File: src/rtl/ifu_pkg.sv
// Shared types and constants for the instruction-fetch controller.
package ifu_pkg;

    localparam int unsigned XLEN       = 64;
    localparam int unsigned INST_W     = 32;
    localparam logic [63:0] RESET_PC   = 64'h0000_0000_8000_0000;
    // Byte-offset bits inside one 8-byte fetch line.
    localparam int unsigned LINE_OFF_W = 3;

    typedef enum logic [1:0] {
        StIdle = 2'd0,
        StReq  = 2'd1,
        StWait = 2'd2,
        StOut  = 2'd3
    } fetch_state_e;

endpackage

File: src/rtl/ifu_fetch_ctrl.sv
// Fetch-stage controller: owns the PC, reads 8-byte lines from instruction
// memory, selects the 32-bit half by pc[2] and hands {pc, inst} to decode.
// Redirects flush in-flight work; a redirected request's response is drained.
// Optional macro IFU_LINE_REUSE_EN: present the upper half of a line straight
// from the latched line instead of re-reading memory.
module ifu_fetch_ctrl #(
    parameter int unsigned     XLEN     = ifu_pkg::XLEN,
    parameter logic [XLEN-1:0] RESET_PC = ifu_pkg::RESET_PC
) (
    input  logic            clk,
    input  logic            reset,
    input  logic            redirect_valid,
    input  logic [XLEN-1:0] redirect_pc,
    output logic            imem_req_valid,
    output logic [XLEN-1:0] imem_req_addr,
    input  logic            imem_req_ready,
    input  logic            imem_resp_valid,
    input  logic [XLEN-1:0] imem_resp_data,
    output logic            out_valid,
    output logic [XLEN-1:0] out_pc,
    output logic [31:0]     out_inst,
    input  logic            out_ready
);

    import ifu_pkg::*;

    fetch_state_e    state_q, state_d;
    logic [XLEN-1:0] pc_q, pc_d;
    logic [XLEN-1:0] req_addr_q, req_addr_d;
    logic [XLEN-1:0] line_q, line_d;
    logic            discard_q, discard_d;
    logic            fire;
    logic            handshake;
`ifdef IFU_LINE_REUSE_EN
    logic            line_valid_q, line_valid_d;
`endif

    // The request address is registered so a redirect cannot disturb a
    // request that memory has not yet accepted.
    assign imem_req_valid = (state_q == StReq);
    assign imem_req_addr  = req_addr_q;
    assign out_valid      = (state_q == StOut) && !redirect_valid;
    assign out_pc         = pc_q;
    assign out_inst       = pc_q[2] ? line_q[2*INST_W-1:INST_W] : line_q[INST_W-1:0];
    assign fire           = out_valid && out_ready;
    assign handshake      = imem_req_valid && imem_req_ready;

    // Next-state, PC, discard and line-latch decisions.
    always_comb begin
        state_d    = state_q;
        pc_d       = pc_q;
        discard_d  = discard_q;
        line_d     = line_q;
        req_addr_d = req_addr_q;
`ifdef IFU_LINE_REUSE_EN
        line_valid_d = line_valid_q && !redirect_valid;
`endif

        unique case (state_q)
            StIdle: begin
                state_d = StReq;
            end
            StReq: begin
                // The outstanding request cannot be withdrawn, so its
                // response has to be drained after a redirect.
                if (redirect_valid) begin
                    discard_d = 1'b1;
                end
                if (handshake) begin
                    state_d = StWait;
                end
            end
            StWait: begin
                if (imem_resp_valid) begin
                    if (discard_q || redirect_valid) begin
                        discard_d = 1'b0;
                        state_d   = StReq;
                    end else begin
                        line_d  = imem_resp_data;
                        state_d = StOut;
`ifdef IFU_LINE_REUSE_EN
                        line_valid_d = 1'b1;
`endif
                    end
                end else if (redirect_valid) begin
                    discard_d = 1'b1;
                end
            end
            StOut: begin
                if (redirect_valid) begin
                    state_d = StReq;
                end else if (fire) begin
`ifdef IFU_LINE_REUSE_EN
                    // Lower half just consumed: upper half is already latched.
                    state_d = (!pc_q[2] && line_valid_q) ? StOut : StReq;
`else
                    state_d = StReq;
`endif
                end
            end
            default: begin
                state_d = StIdle;
            end
        endcase

        if (redirect_valid) begin
            pc_d = redirect_pc;
        end else if (fire) begin
            pc_d = pc_q + XLEN'(4);
        end

        // Capture the line address only when a new request begins.
        if ((state_d == StReq) && (state_q != StReq)) begin
            req_addr_d = {pc_d[XLEN-1:LINE_OFF_W], {LINE_OFF_W{1'b0}}};
        end
    end

    // State registers with synchronous active-low reset.
    always_ff @(posedge clk) begin
        if (!reset) begin
            state_q    <= StIdle;
            pc_q       <= RESET_PC;
            req_addr_q <= {RESET_PC[XLEN-1:LINE_OFF_W], {LINE_OFF_W{1'b0}}};
            line_q     <= '0;
            discard_q  <= 1'b0;
        end else begin
            state_q    <= state_d;
            pc_q       <= pc_d;
            req_addr_q <= req_addr_d;
            line_q     <= line_d;
            discard_q  <= discard_d;
        end
    end

`ifdef IFU_LINE_REUSE_EN
    // Tracks whether the latched line still belongs to the current PC stream.
    always_ff @(posedge clk) begin
        if (!reset) begin
            line_valid_q <= 1'b0;
        end else begin
            line_valid_q <= line_valid_d;
        end
    end
`endif

endmodule

File: config.mk
export PLATFORM = asap7
export DESIGN_NAME = ifu_fetch_ctrl
export DESIGN_NICKNAME = d
export VERILOG_FILES = /design/src/rtl/ifu_pkg.sv /design/src/rtl/ifu_fetch_ctrl.sv
export SDC_FILE = /design/constraint.sdc
export NUM_CORES = 1
export LEC_CHECK = 0
export BUFFER_PORTS_ARGS = -buffer_cell BUFx2_ASAP7_75t_R
export CAP_MARGIN = 10
export CORE_MARGIN = 1
export CORE_UTILIZATION = 29
export CORNER = TC
export DETAILED_ROUTE_END_ITERATION = 7
export HOLD_SLACK_MARGIN = 6.0
export SYNTH_ARGS = -nofsm -noshare
export SYNTH_HDL_FRONTEND = slang
export SYNTH_SLANG_ARGS = --single-unit
export TNS_END_PERCENT = 1
File: constraint.sdc
# times in ps, capacitances in fF
create_clock -name clk -period 350 [get_ports clk]
set_clock_uncertainty 5 [all_clocks]
set_input_delay 35 -clock clk [delete_from_list [all_inputs] [get_ports clk]]
set_output_delay 35 -clock clk [all_outputs]
set_load 5 [all_outputs]
==> out/results.txt, run 1 <==
Status -> complete, but fails checks
Failing checks -> negative setup slack
R2R Path Start -> out_pc[9]$_SDFF_PN0_
Placed cell count -> 1661
Routed WL -> 4400 um
Period minus WS final -> 353 ps
Antenna cells -> 0
Crit Reg-Reg Endpoint -> imem_req_addr[56]$_SDFFE_PN0P_
Slowest cell delay on critical path -> 71 ps
RSZ-0062 raised after global routing -> yes
Crit path buffers/inverters -> 1
Crit path max-delay family -> simple AND/OR/NAND/NOR gates
Core Util, Final -> 40.3%
Pre-CTS setup slack -> -4.20 ps
RD Place Congestion -> 0.597
Final setup vio count -> 1
Worst-margin pin slew -> 232 ps
Hold_ws -> 12.6 ps
CP Capture Type -> register
Worst skew pair latency -> 87 ps
Synth Register Bits -> 192
R2r setup slk -> -3 ps
Area Overhead vs Synth -> 37.5%
Wire length per cell -> 2.28 um
Number of global-route vias before repair -> 12300
Hold_sp -> imem_req_ready
DRT iter0 DRCs -> 226
Syn Area/Cell -> 0.124 sq um
Tcrit/Tclk final -> 101%
Max capacitance violation total -> 0
Routed length on M2 -> 1770 um
Critical Path Start Type -> register
Core area -> 505 sq um
Most frequent CP cell -> OR4x1
Req. time, crit path -> 424 ps
Slew margin rel. -> 27.6%
Sinks on Clock Net -> 192
CTS HTree Levels -> 4
Detailed placement HPWL -> 3160 um
Areal power density over the cells -> 9450 mW/mm^2
Cells on Worst Hold Path -> 5
M3 WL -> 2010 um
Non-Filler Instances -> 1933
All-Layer GR Usage -> 8.78%
Post-route DRC -> 0
CP Class -> register to register
Max-slew violation count -> 0
Die height -> 24.6 um
Initial Utilization -> 29.3%
Die Wd -> 24.6 um
Setup total negative slack -> -2.64 ps
Peak VDD IR -> 4650 uV
CTS clk-pin slew, worst paths -> 15 ps
Endpoints failing hold -> 0
Largest net degree at the start of global routing -> 130
Post-route ant nets -> 0
Register area share after synthesis -> 37.9%
Yosys cell types -> 27
M4 wire len -> 475 um
Share of layout cells above drive strength 1 -> 59.6%
YS warnings -> 1
Global-route wire length before repair -> 6680 um
I/O Pins -> 296
Total number of vias -> 13300
FF-to-FF path depth -> 7
Hold endpoint -> state_q[0]$_SDFF_PN0_
HP Class -> primary input to register
Vias per cell -> 6.90
Synth Cell Area -> 148 sq um
PortBufs -> 292
CP cell instances -> OR4x1, BUFx3, OR5x2, OR4x1, OR3x1, XNOR2x1, OA211x2
Cell count after synthesis -> 1196
Initial DRT Pass Iterations -> 4
Root Driver -> BUFx8
Die ar. -> 604 sq um
Row count -> 83
CP max stage cell -> OR5x2
Static Leak -> 0.195 uW
CTS tree -> done
Worst endpoint data arrival time -> 427 ps
Final nets -> 1888
PnR worst setup slack -> -2.64 ps
GR Overflow Total -> 0
Clock Path Buffers -> 2
CTS buffer count -> 17
Critical path fanouts, max -> 7
Fmax -> 2840 MHz
through the flow:
| stage | area (sq um) | power, uW |
|---|---|---|
| after floorplan | 148 | 1040 |
| after global placement | 177 | 1170 |
| after detailed placement | 177 | 1170 |
| after CTS | 202 | 1930 |
| after global routing | 203 | 1970 |
| final | 203 | 1920 |
report_power, final:
group | internal [uW] | switching [uW] | total, uW
Sequential | 706 | 23.0 | 729
Clock | 433 | 291 | 724
Combinational | 224 | 242 | 467
cells in the final DEF, fill, tap and decap left out, types with 4 or more instances in the layout:
master      n
OR3x1      53
OA211x2    99
OA21x2    107
AND3x1     31
XNOR2x2    29
OR5x1      28
OR2x2      32
BUFx2     527
AO31x2      4
OAI21x1    16
NOR2x1     14
DFFHQNx1  192
INVx1     142
AND2x2    114
BUFx6f     17
AO21x1     41
BUFx3      82
AOI21x1    36
XNOR2x1     5
BUFx10      4
NAND2x1    88
OR4x1      51
BUFx16f    16
what timing repair did:
item / in CTS / in global routing
gates resized for setup: 8 / 1
setup buffers: 2 / 3
endpoints found under the setup margin: 51 / 45
gates cloned: 0 / 0
hold buffers: 225 / 10
endpoints found under the hold margin: 168 / 12
pin swaps: 8 / 14
cell usage after synthesis:
library cell  instances  area, sq um
AOI21x1              36         4.20
BUFx3                 3        0.262
AOI22x1               2        0.292
OA21x2              107         10.9
DFFHQNx1            192         56.0
XNOR2x1               5        0.875
AO21x1               41         3.59
OAI21x1              16         1.87
AND2x2              114         9.97
OA211x2              99         11.5
XNOR2x2              29         4.65
OA31x2                3        0.656
TIELOx1               1       0.0437
INVx1               144         6.30
NOR2x1               14         1.22
NAND2x1              88         7.70
OR2x2                33         2.89
OR4x1                51         5.21
AND3x1               31         2.71
AO221x1               2        0.292
OR3x1                54         4.72
AND5x1                3        0.350
AND4x1                3        0.306
AO31x2                4        0.933
OR5x1                29         3.38
BUFx2                89         6.49
NOR3x1                3        0.481
logic make-up (layout without fill, tap and decap cells):
group | Yosys count | count (layout) | share of synthesized area, %
xor+xnor | 34 | 34 | 3.74
buf+inv | 236 | 805 | 8.83
other cells | 1 | 3 | 0.0296
compound gates | 310 | 310 | 23.2
simple gates | 423 | 423 | 26.3
flops | 192 | 192 | 37.9
cell type report:
type	instances	area, sq um
timing repair buffer	629	48.9
clock inverter	8	1.30
clock buffer	24	6.90
sequential	192	56.0
multi-input combinational	767	78.9
inverter	144	6.33
tie	3	0.131
fill	2334	301
tap	166	4.84
worst max path at each step:
stage / from / to / slack (ps) / cells past startpoint
2_1_floorplan: out_pc[13]$_SDFF_PN0_ / imem_req_addr[63]$_SDFFE_PN0P_ / -14 / 7
3_3_place_gp: out_pc[18]$_SDFF_PN0_ / imem_req_addr[63]$_SDFFE_PN0P_ / -3 / 7
3_5_place_dp: out_pc[18]$_SDFF_PN0_ / imem_req_addr[63]$_SDFFE_PN0P_ / -4 / 7
4_1_cts: out_pc[8]$_SDFF_PN0_ / imem_req_addr[63]$_SDFFE_PN0P_ / -5 / 8
5_1_grt: out_pc[9]$_SDFF_PN0_ / imem_req_addr[56]$_SDFFE_PN0P_ / -7 / 7
6_report: out_pc[9]$_SDFF_PN0_ / imem_req_addr[56]$_SDFFE_PN0P_ / -3 / 7
per-layer routing:
metal	GRT usage, %	vias to the layer above	part of all wire (%)
M1	-	5185	-
M2	20.2	7126	40
M5	2.71	0	3.4
M3	16.5	857	46
M7	0	-	0
M6	0	0	0
M4	3.64	164	11
worst reg2reg max path: cells and delay by family (launching register included):
kind | cells | stage delay (ps)
AND/OR/NAND/NOR | 4 | 216
XOR/XNOR | 1 | 22
buffers and inverters | 1 | 22
AO/OA/AOI/OAI | 1 | 32
flip-flops | 1 | 53
state kept, by name, indices dropped and copies added, names as in the netlist:
name,flops
out_pc,64
line_q,64
state_q,2
discard_q,1
imem_req_addr,61
(Power assumes the default switching activity.)
==> run 2: changes to the inputs <==
- CORE_UTILIZATION: 29 -> 45
- MAX_ROUTING_LAYER: unset -> M5
- PLACE_DENSITY: unset -> 0.73
==> run 2 against run 1 <==
Against the previous run: the run still ends with negative setup slack unresolved; via count is 3.4% higher; final area is 0.47% higher; critical path depth stayed put; critical endpoint is now line_q[59]$_SDFFE_PN0P_; sequential share of layout area is 0.13 points lower; combinational power hardly changed; register-to-register slack worse by 3 ps; sequential power hardly changed; worst setup slack worse by 3.2 ps; clock power is 15% lower; non-clock buffer count is 53 higher; wire length is 2.5% lower; global-route usage is 7.6 points higher.
==> out/results.txt, run 2 (synthesis results as in run 1) <==
Die ar. -> 405 sq um
GR Overflow Total -> 0
Global-route wire length before repair -> 6560 um
RSZ-0062 raised after global routing -> yes
Crit path buffers/inverters -> 3
Period minus WS final -> 356 ps
Antenna cells -> 0
Row count -> 66
Post-route ant nets -> 0
Wire length per cell -> 2.20 um
Fmax -> 2810 MHz
Setup total negative slack -> -19.5 ps
PortBufs -> 292
Area Overhead vs Synth -> 38.2%
Final nets -> 1941
Most common cell after layout, fill and taps aside -> BUFx2
Die height -> 20.1 um
CP max stage cell -> DFFHQNx1
Routed WL -> 4290 um
Fill cell count -> 1539
Most frequent CP cell -> NAND2x1
Initial DRT Pass Iterations -> 6
Vias per cell -> 7.06
DRT iter0 DRCs -> 292
Max-slew violation count -> 0
Peak VDD IR -> 4200 uV
CTS tree -> done
Worst skew pair latency -> 89 ps
Die Wd -> 20.1 um
Areal power density over the cells -> 8860 mW/mm^2
CTS HTree Levels -> 4
CP Capture Type -> register
Crit path max-delay family -> buffers and inverters
Register area -> 56.0 sq um
All-Layer GR Usage -> 16.4%
Post-route DRC -> 0
Multi-input logic area -> 78.8 sq um
Sinks on Clock Net -> 192
Number of global-route vias before repair -> 12700
Req. time, crit path -> 419 ps
Root Driver -> BUFx4
Slew margin rel. -> 28.2%
Most frequent cells in the layout -> BUFx2 (592), DFFHQNx1 (192), INVx1 (142), AND2x2 (114), OA21x2 (107)
Static Leak -> 0.197 uW
PnR worst setup slack -> -5.82 ps
Cell area after layout -> 204 sq um
Final setup vio count -> 9
Share of layout cells above drive strength 1 -> 60.8%
Total number of vias -> 13800
HP Class -> primary input to register
Core area -> 322 sq um
Critical Path Start Type -> register
Status -> complete, but fails checks
Slowest cell delay on critical path -> 55 ps
Worst endpoint data arrival time -> 425 ps
I/O Pins -> 296
Critical path fanouts, max -> 129
RD Place Congestion -> 0.666
CP Class -> register to register
Largest net degree at the start of global routing -> 130
Dpl cell area -> 175 sq um
Clock Path Buffers -> 2
Detailed placement HPWL -> 2880 um
Max capacitance violation total -> 0
CTS buffer count -> 17
Worst-margin pin slew -> 230 ps
Tcrit/Tclk final -> 102%
Failing checks -> negative setup slack
Initial Utilization -> 45.9%
CP cell instances -> BUFx3, NAND2x1, OR4x1, BUFx8, NAND2x1, OA211x2, BUFx2
CTS clk-pin slew, worst paths -> 22 ps
Endpoints failing hold -> 0
run 2: final timing paths:
check	from	to	slack [ps]	depth (start not counted)
setup / recovery	state_q[0]$_SDFF_PN0_	line_q[59]$_SDFFE_PN0P_	-6	7
hold / removal	redirect_pc[29]	out_pc[29]$_SDFF_PN0_	12	5
setup reg to reg	state_q[0]$_SDFF_PN0_	line_q[59]$_SDFFE_PN0P_	-6	7
hold reg to reg	imem_req_addr[31]$_SDFFE_PN1P_	imem_req_addr[31]$_SDFFE_PN1P_	66	2
run 2: worst register-to-register path: cells and delay by family (launching register included):
kind                   cells  stage delay [ps]
DFF                        1               55
AOI/OAI and AO/OA          1               34
and+or+nand+nor            3              153
buffers and inverters      3               97
run 2: repair_timing:
action | 4_1_cts | 5_1_grt
endpoints found under the setup margin | 44 | 59
pin swaps | 9 | 9
setup buffers | 1 | 1
hold buffers | 299 | 2
hold endpoints to repair | 181 | 2
gates resized for setup | 7 | 4
run 2: report_power, final:
group | leakage [uW] | internal (uW) | switching, uW
clock network | 0.00969 | 346 | 273
logic | 0.145 | 224 | 243
registers | 0.0429 | 702 | 24.4
run 2: per-stage QoR:
step	cells	power [uW]	utilization (%)	hold WS (ps)	setup slack [ps]
after CTS	1949	1810	63.3	6.16	-5.51
after floorplan	1198	1040	-	45.1	-13.9
after detailed placement	1617	1160	54.2	65.0	-3.86
final	1952	1810	63.4	11.6	-5.82
after global placement	1617	1160	54.2	63.0	-0.0903
after global routing	1952	1850	63.4	7.15	-6.01
run 2: cell type report:
cell class                      count  area share (%)
Multi-Input combinational cell    767            38.6
Clock buffer                       22            2.61
Tie cell                            3          0.0642
Inverter                          144            3.10
Tap cell                          132            1.88
Sequential cell                   192            27.4
Clock inverter                     10           0.871
Timing Repair Buffer              682            25.5
run 2: layer usage:
layer  vias to the layer above  wire (um)  part of all wire, %  global-route usage [%]
M7                           -          0                    0                       -
M6                           0          0                    0                       -
M2                        7241       1570                   37                    28.8
M4                         193        502                   12                    3.89
M1                        5289          -                    -                       -
M3                        1060       2040                   48                    25.0
M5                           0        173                  4.0                    3.60
==> run 3: changes to the inputs <==
- CTS_BUF_LIST: unset -> BUFx8_ASAP7_75t_R
==> run 3 against run 2 <==
Against the previous run: the flow still finishes with violations (negative setup slack); global-route usage fell by 1.4 points; critical path type unchanged; final area shrank 7.5%; sequential share of layout area up 2.2 points; final cell count fell by 9.3%.
==> out/results.txt, run 3 (synthesis results as in run 1) <==
Number of global-route vias before repair -> 11500
Clock Path Buffers -> 2
Peak VDD IR -> 3310 uV
Clock Power Share -> 28.2%
I/O Pins -> 296
DRT iter0 DRCs -> 351
Status -> complete, but fails checks
Max-slew violation count -> 0
Area Overhead vs Synth -> 27.9%
CTS buffer count -> 17
CP Capture Type -> register
Initial Utilization -> 45.9%
Register area -> 56.0 sq um
RSZ-0062 raised after global routing -> yes
Die ar. -> 405 sq um
Critical path fanouts, max -> 17
Endpoints failing hold -> 0
NetSw -> 521 uW
Antenna cells -> 0
Worst skew pair latency -> 68 ps
Sequential Power Share -> 44.9%
Initial DRT Pass Iterations -> 4
Static Leak -> 0.178 uW
P_int -> 1090 uW
Most common cell after layout, fill and taps aside -> BUFx2
PortBufs -> 292
Row count -> 66
Die Wd -> 20.1 um
Fmax -> 2830 MHz
Worst-margin pin slew -> 211 ps
Wire length per cell -> 2.24 um
Period minus WS final -> 354 ps
Cells on Worst Hold Path -> 3
M3 WL -> 1790 um
Sw frac -> 32.2%
Vias per cell -> 7.24
CTS tree -> done
HP Class -> primary input to register
Total number of vias -> 12800
Req. time, crit path -> 400 ps
PnR worst setup slack -> -3.98 ps
M4 wire len -> 447 um
Areal power density over the cells -> 8540 mW/mm^2
CTS clk-pin slew, worst paths -> 23 ps
CTS HTree Levels -> 4
Multi-input logic area -> 78.8 sq um
Detailed placement HPWL -> 2880 um
Die height -> 20.1 um
Largest net degree at the start of global routing -> 130
Final setup vio count -> 7
Failing checks -> negative setup slack
Worst endpoint data arrival time -> 404 ps
Final nets -> 1759
Tcrit/Tclk final -> 101%
Core area -> 322 sq um
Post-route ant nets -> 0
Max capacitance violation total -> 0
Root Driver -> BUFx8
Routed WL -> 3960 um
Fill cell count -> 1645
RD Place Congestion -> 0.666
Setup total negative slack -> -17.7 ps
Hold_ws -> 7.60 ps
Sinks on Clock Net -> 192
Share of layout cells above drive strength 1 -> 56.4%
All-Layer GR Usage -> 15.0%
CP Class -> register to register
Combinational power share -> 26.9%
R2r setup slk -> -4 ps
Post-route DRC -> 0
Core Util, Final -> 58.6%
FF-to-FF path depth -> 7
Critical Path Start Type -> register
Routed length on M2 -> 1560 um
Slew margin rel. -> 34.0%
Global-route wire length before repair -> 5970 um
GR Overflow Total -> 0
Most frequent cells in the layout -> BUFx2 (405), DFFHQNx1 (192), INVx1 (142), AND2x2 (114), OA21x2 (107)
==> run 3: power groups by stage <==
stage | Sequential (uW) | Combinational [uW] | Clock [uW]
5_1_grt | 726 | 453 | 477
3_3_place_gp | 750 | 409 | 0
3_5_place_dp | 750 | 411 | 0
6_report | 724 | 435 | 455
4_1_cts | 725 | 432 | 459
2_1_floorplan | 750 | 295 | 0
==> run 3: routing by layer <==
layer	track usage [%]	part of all wire [%]	vias to the layer above
M7	-	0	-
M6	-	0	0
M5	3.62	4.1	0
M4	3.36	11	183
M3	21.3	45	997
M2	28.1	39	6709
M1	-	-	4923
==> run 3: path summary, 6_finish.rpt <==
check / startpoint / to
setup / recovery: out_pc[8]$_SDFF_PN0_ / imem_req_addr[19]$_SDFFE_PN0P_
hold / removal: redirect_pc[51] / out_pc[51]$_SDFF_PN0_
setup reg to reg: out_pc[8]$_SDFF_PN0_ / imem_req_addr[19]$_SDFFE_PN0P_
hold reg to reg: imem_req_addr[31]$_SDFFE_PN1P_ / imem_req_addr[31]$_SDFFE_PN1P_
==> run 3: repair_timing <==
| action | CTS | global route |
|---|---|---|
| gates resized for setup | 5 | 3 |
| setup endpoints to repair | 42 | 48 |
| setup buffers | 1 | 6 |
| pin swaps | 8 | 3 |
| endpoints found under the hold margin | 101 | 14 |
| hold buffers | 100 | 14 |
==> run 3: final cells by class <==
cell class	count	area share (%)
tap	132	2.04
timing repair buffer	500	20.5
inverter	144	3.36
clock buffer	17	1.57
tie	3	0.0694
sequential	192	29.6
multi-input combinational	767	41.7
clock inverter	15	1.16
==> run 3: critical path, stage by stage, from the launching register on <==
cell and delay [ps]:
DFFHQNx1 55, OR4x1 51, OR5x1 67, BUFx6f 34, OR5x1 52, XNOR2x2 31
AO21x1 20, OA21x2 23
==> run 3: metrics by stage <==
| stage | power, uW | std cells | cell area, sq um | setup slack [ps] |
|---|---|---|---|---|
| 4_1_cts | 1620 | 1750 | 187 | -2.62 |
| 5_1_grt | 1660 | 1770 | 189 | -7.59 |
| 6_report | 1620 | 1770 | 189 | -3.98 |
| 3_5_place_dp | 1160 | 1617 | 175 | -3.86 |
| 2_1_floorplan | 1040 | 1198 | 148 | -13.9 |
| 3_3_place_gp | 1160 | 1617 | 175 | -0.0903 |
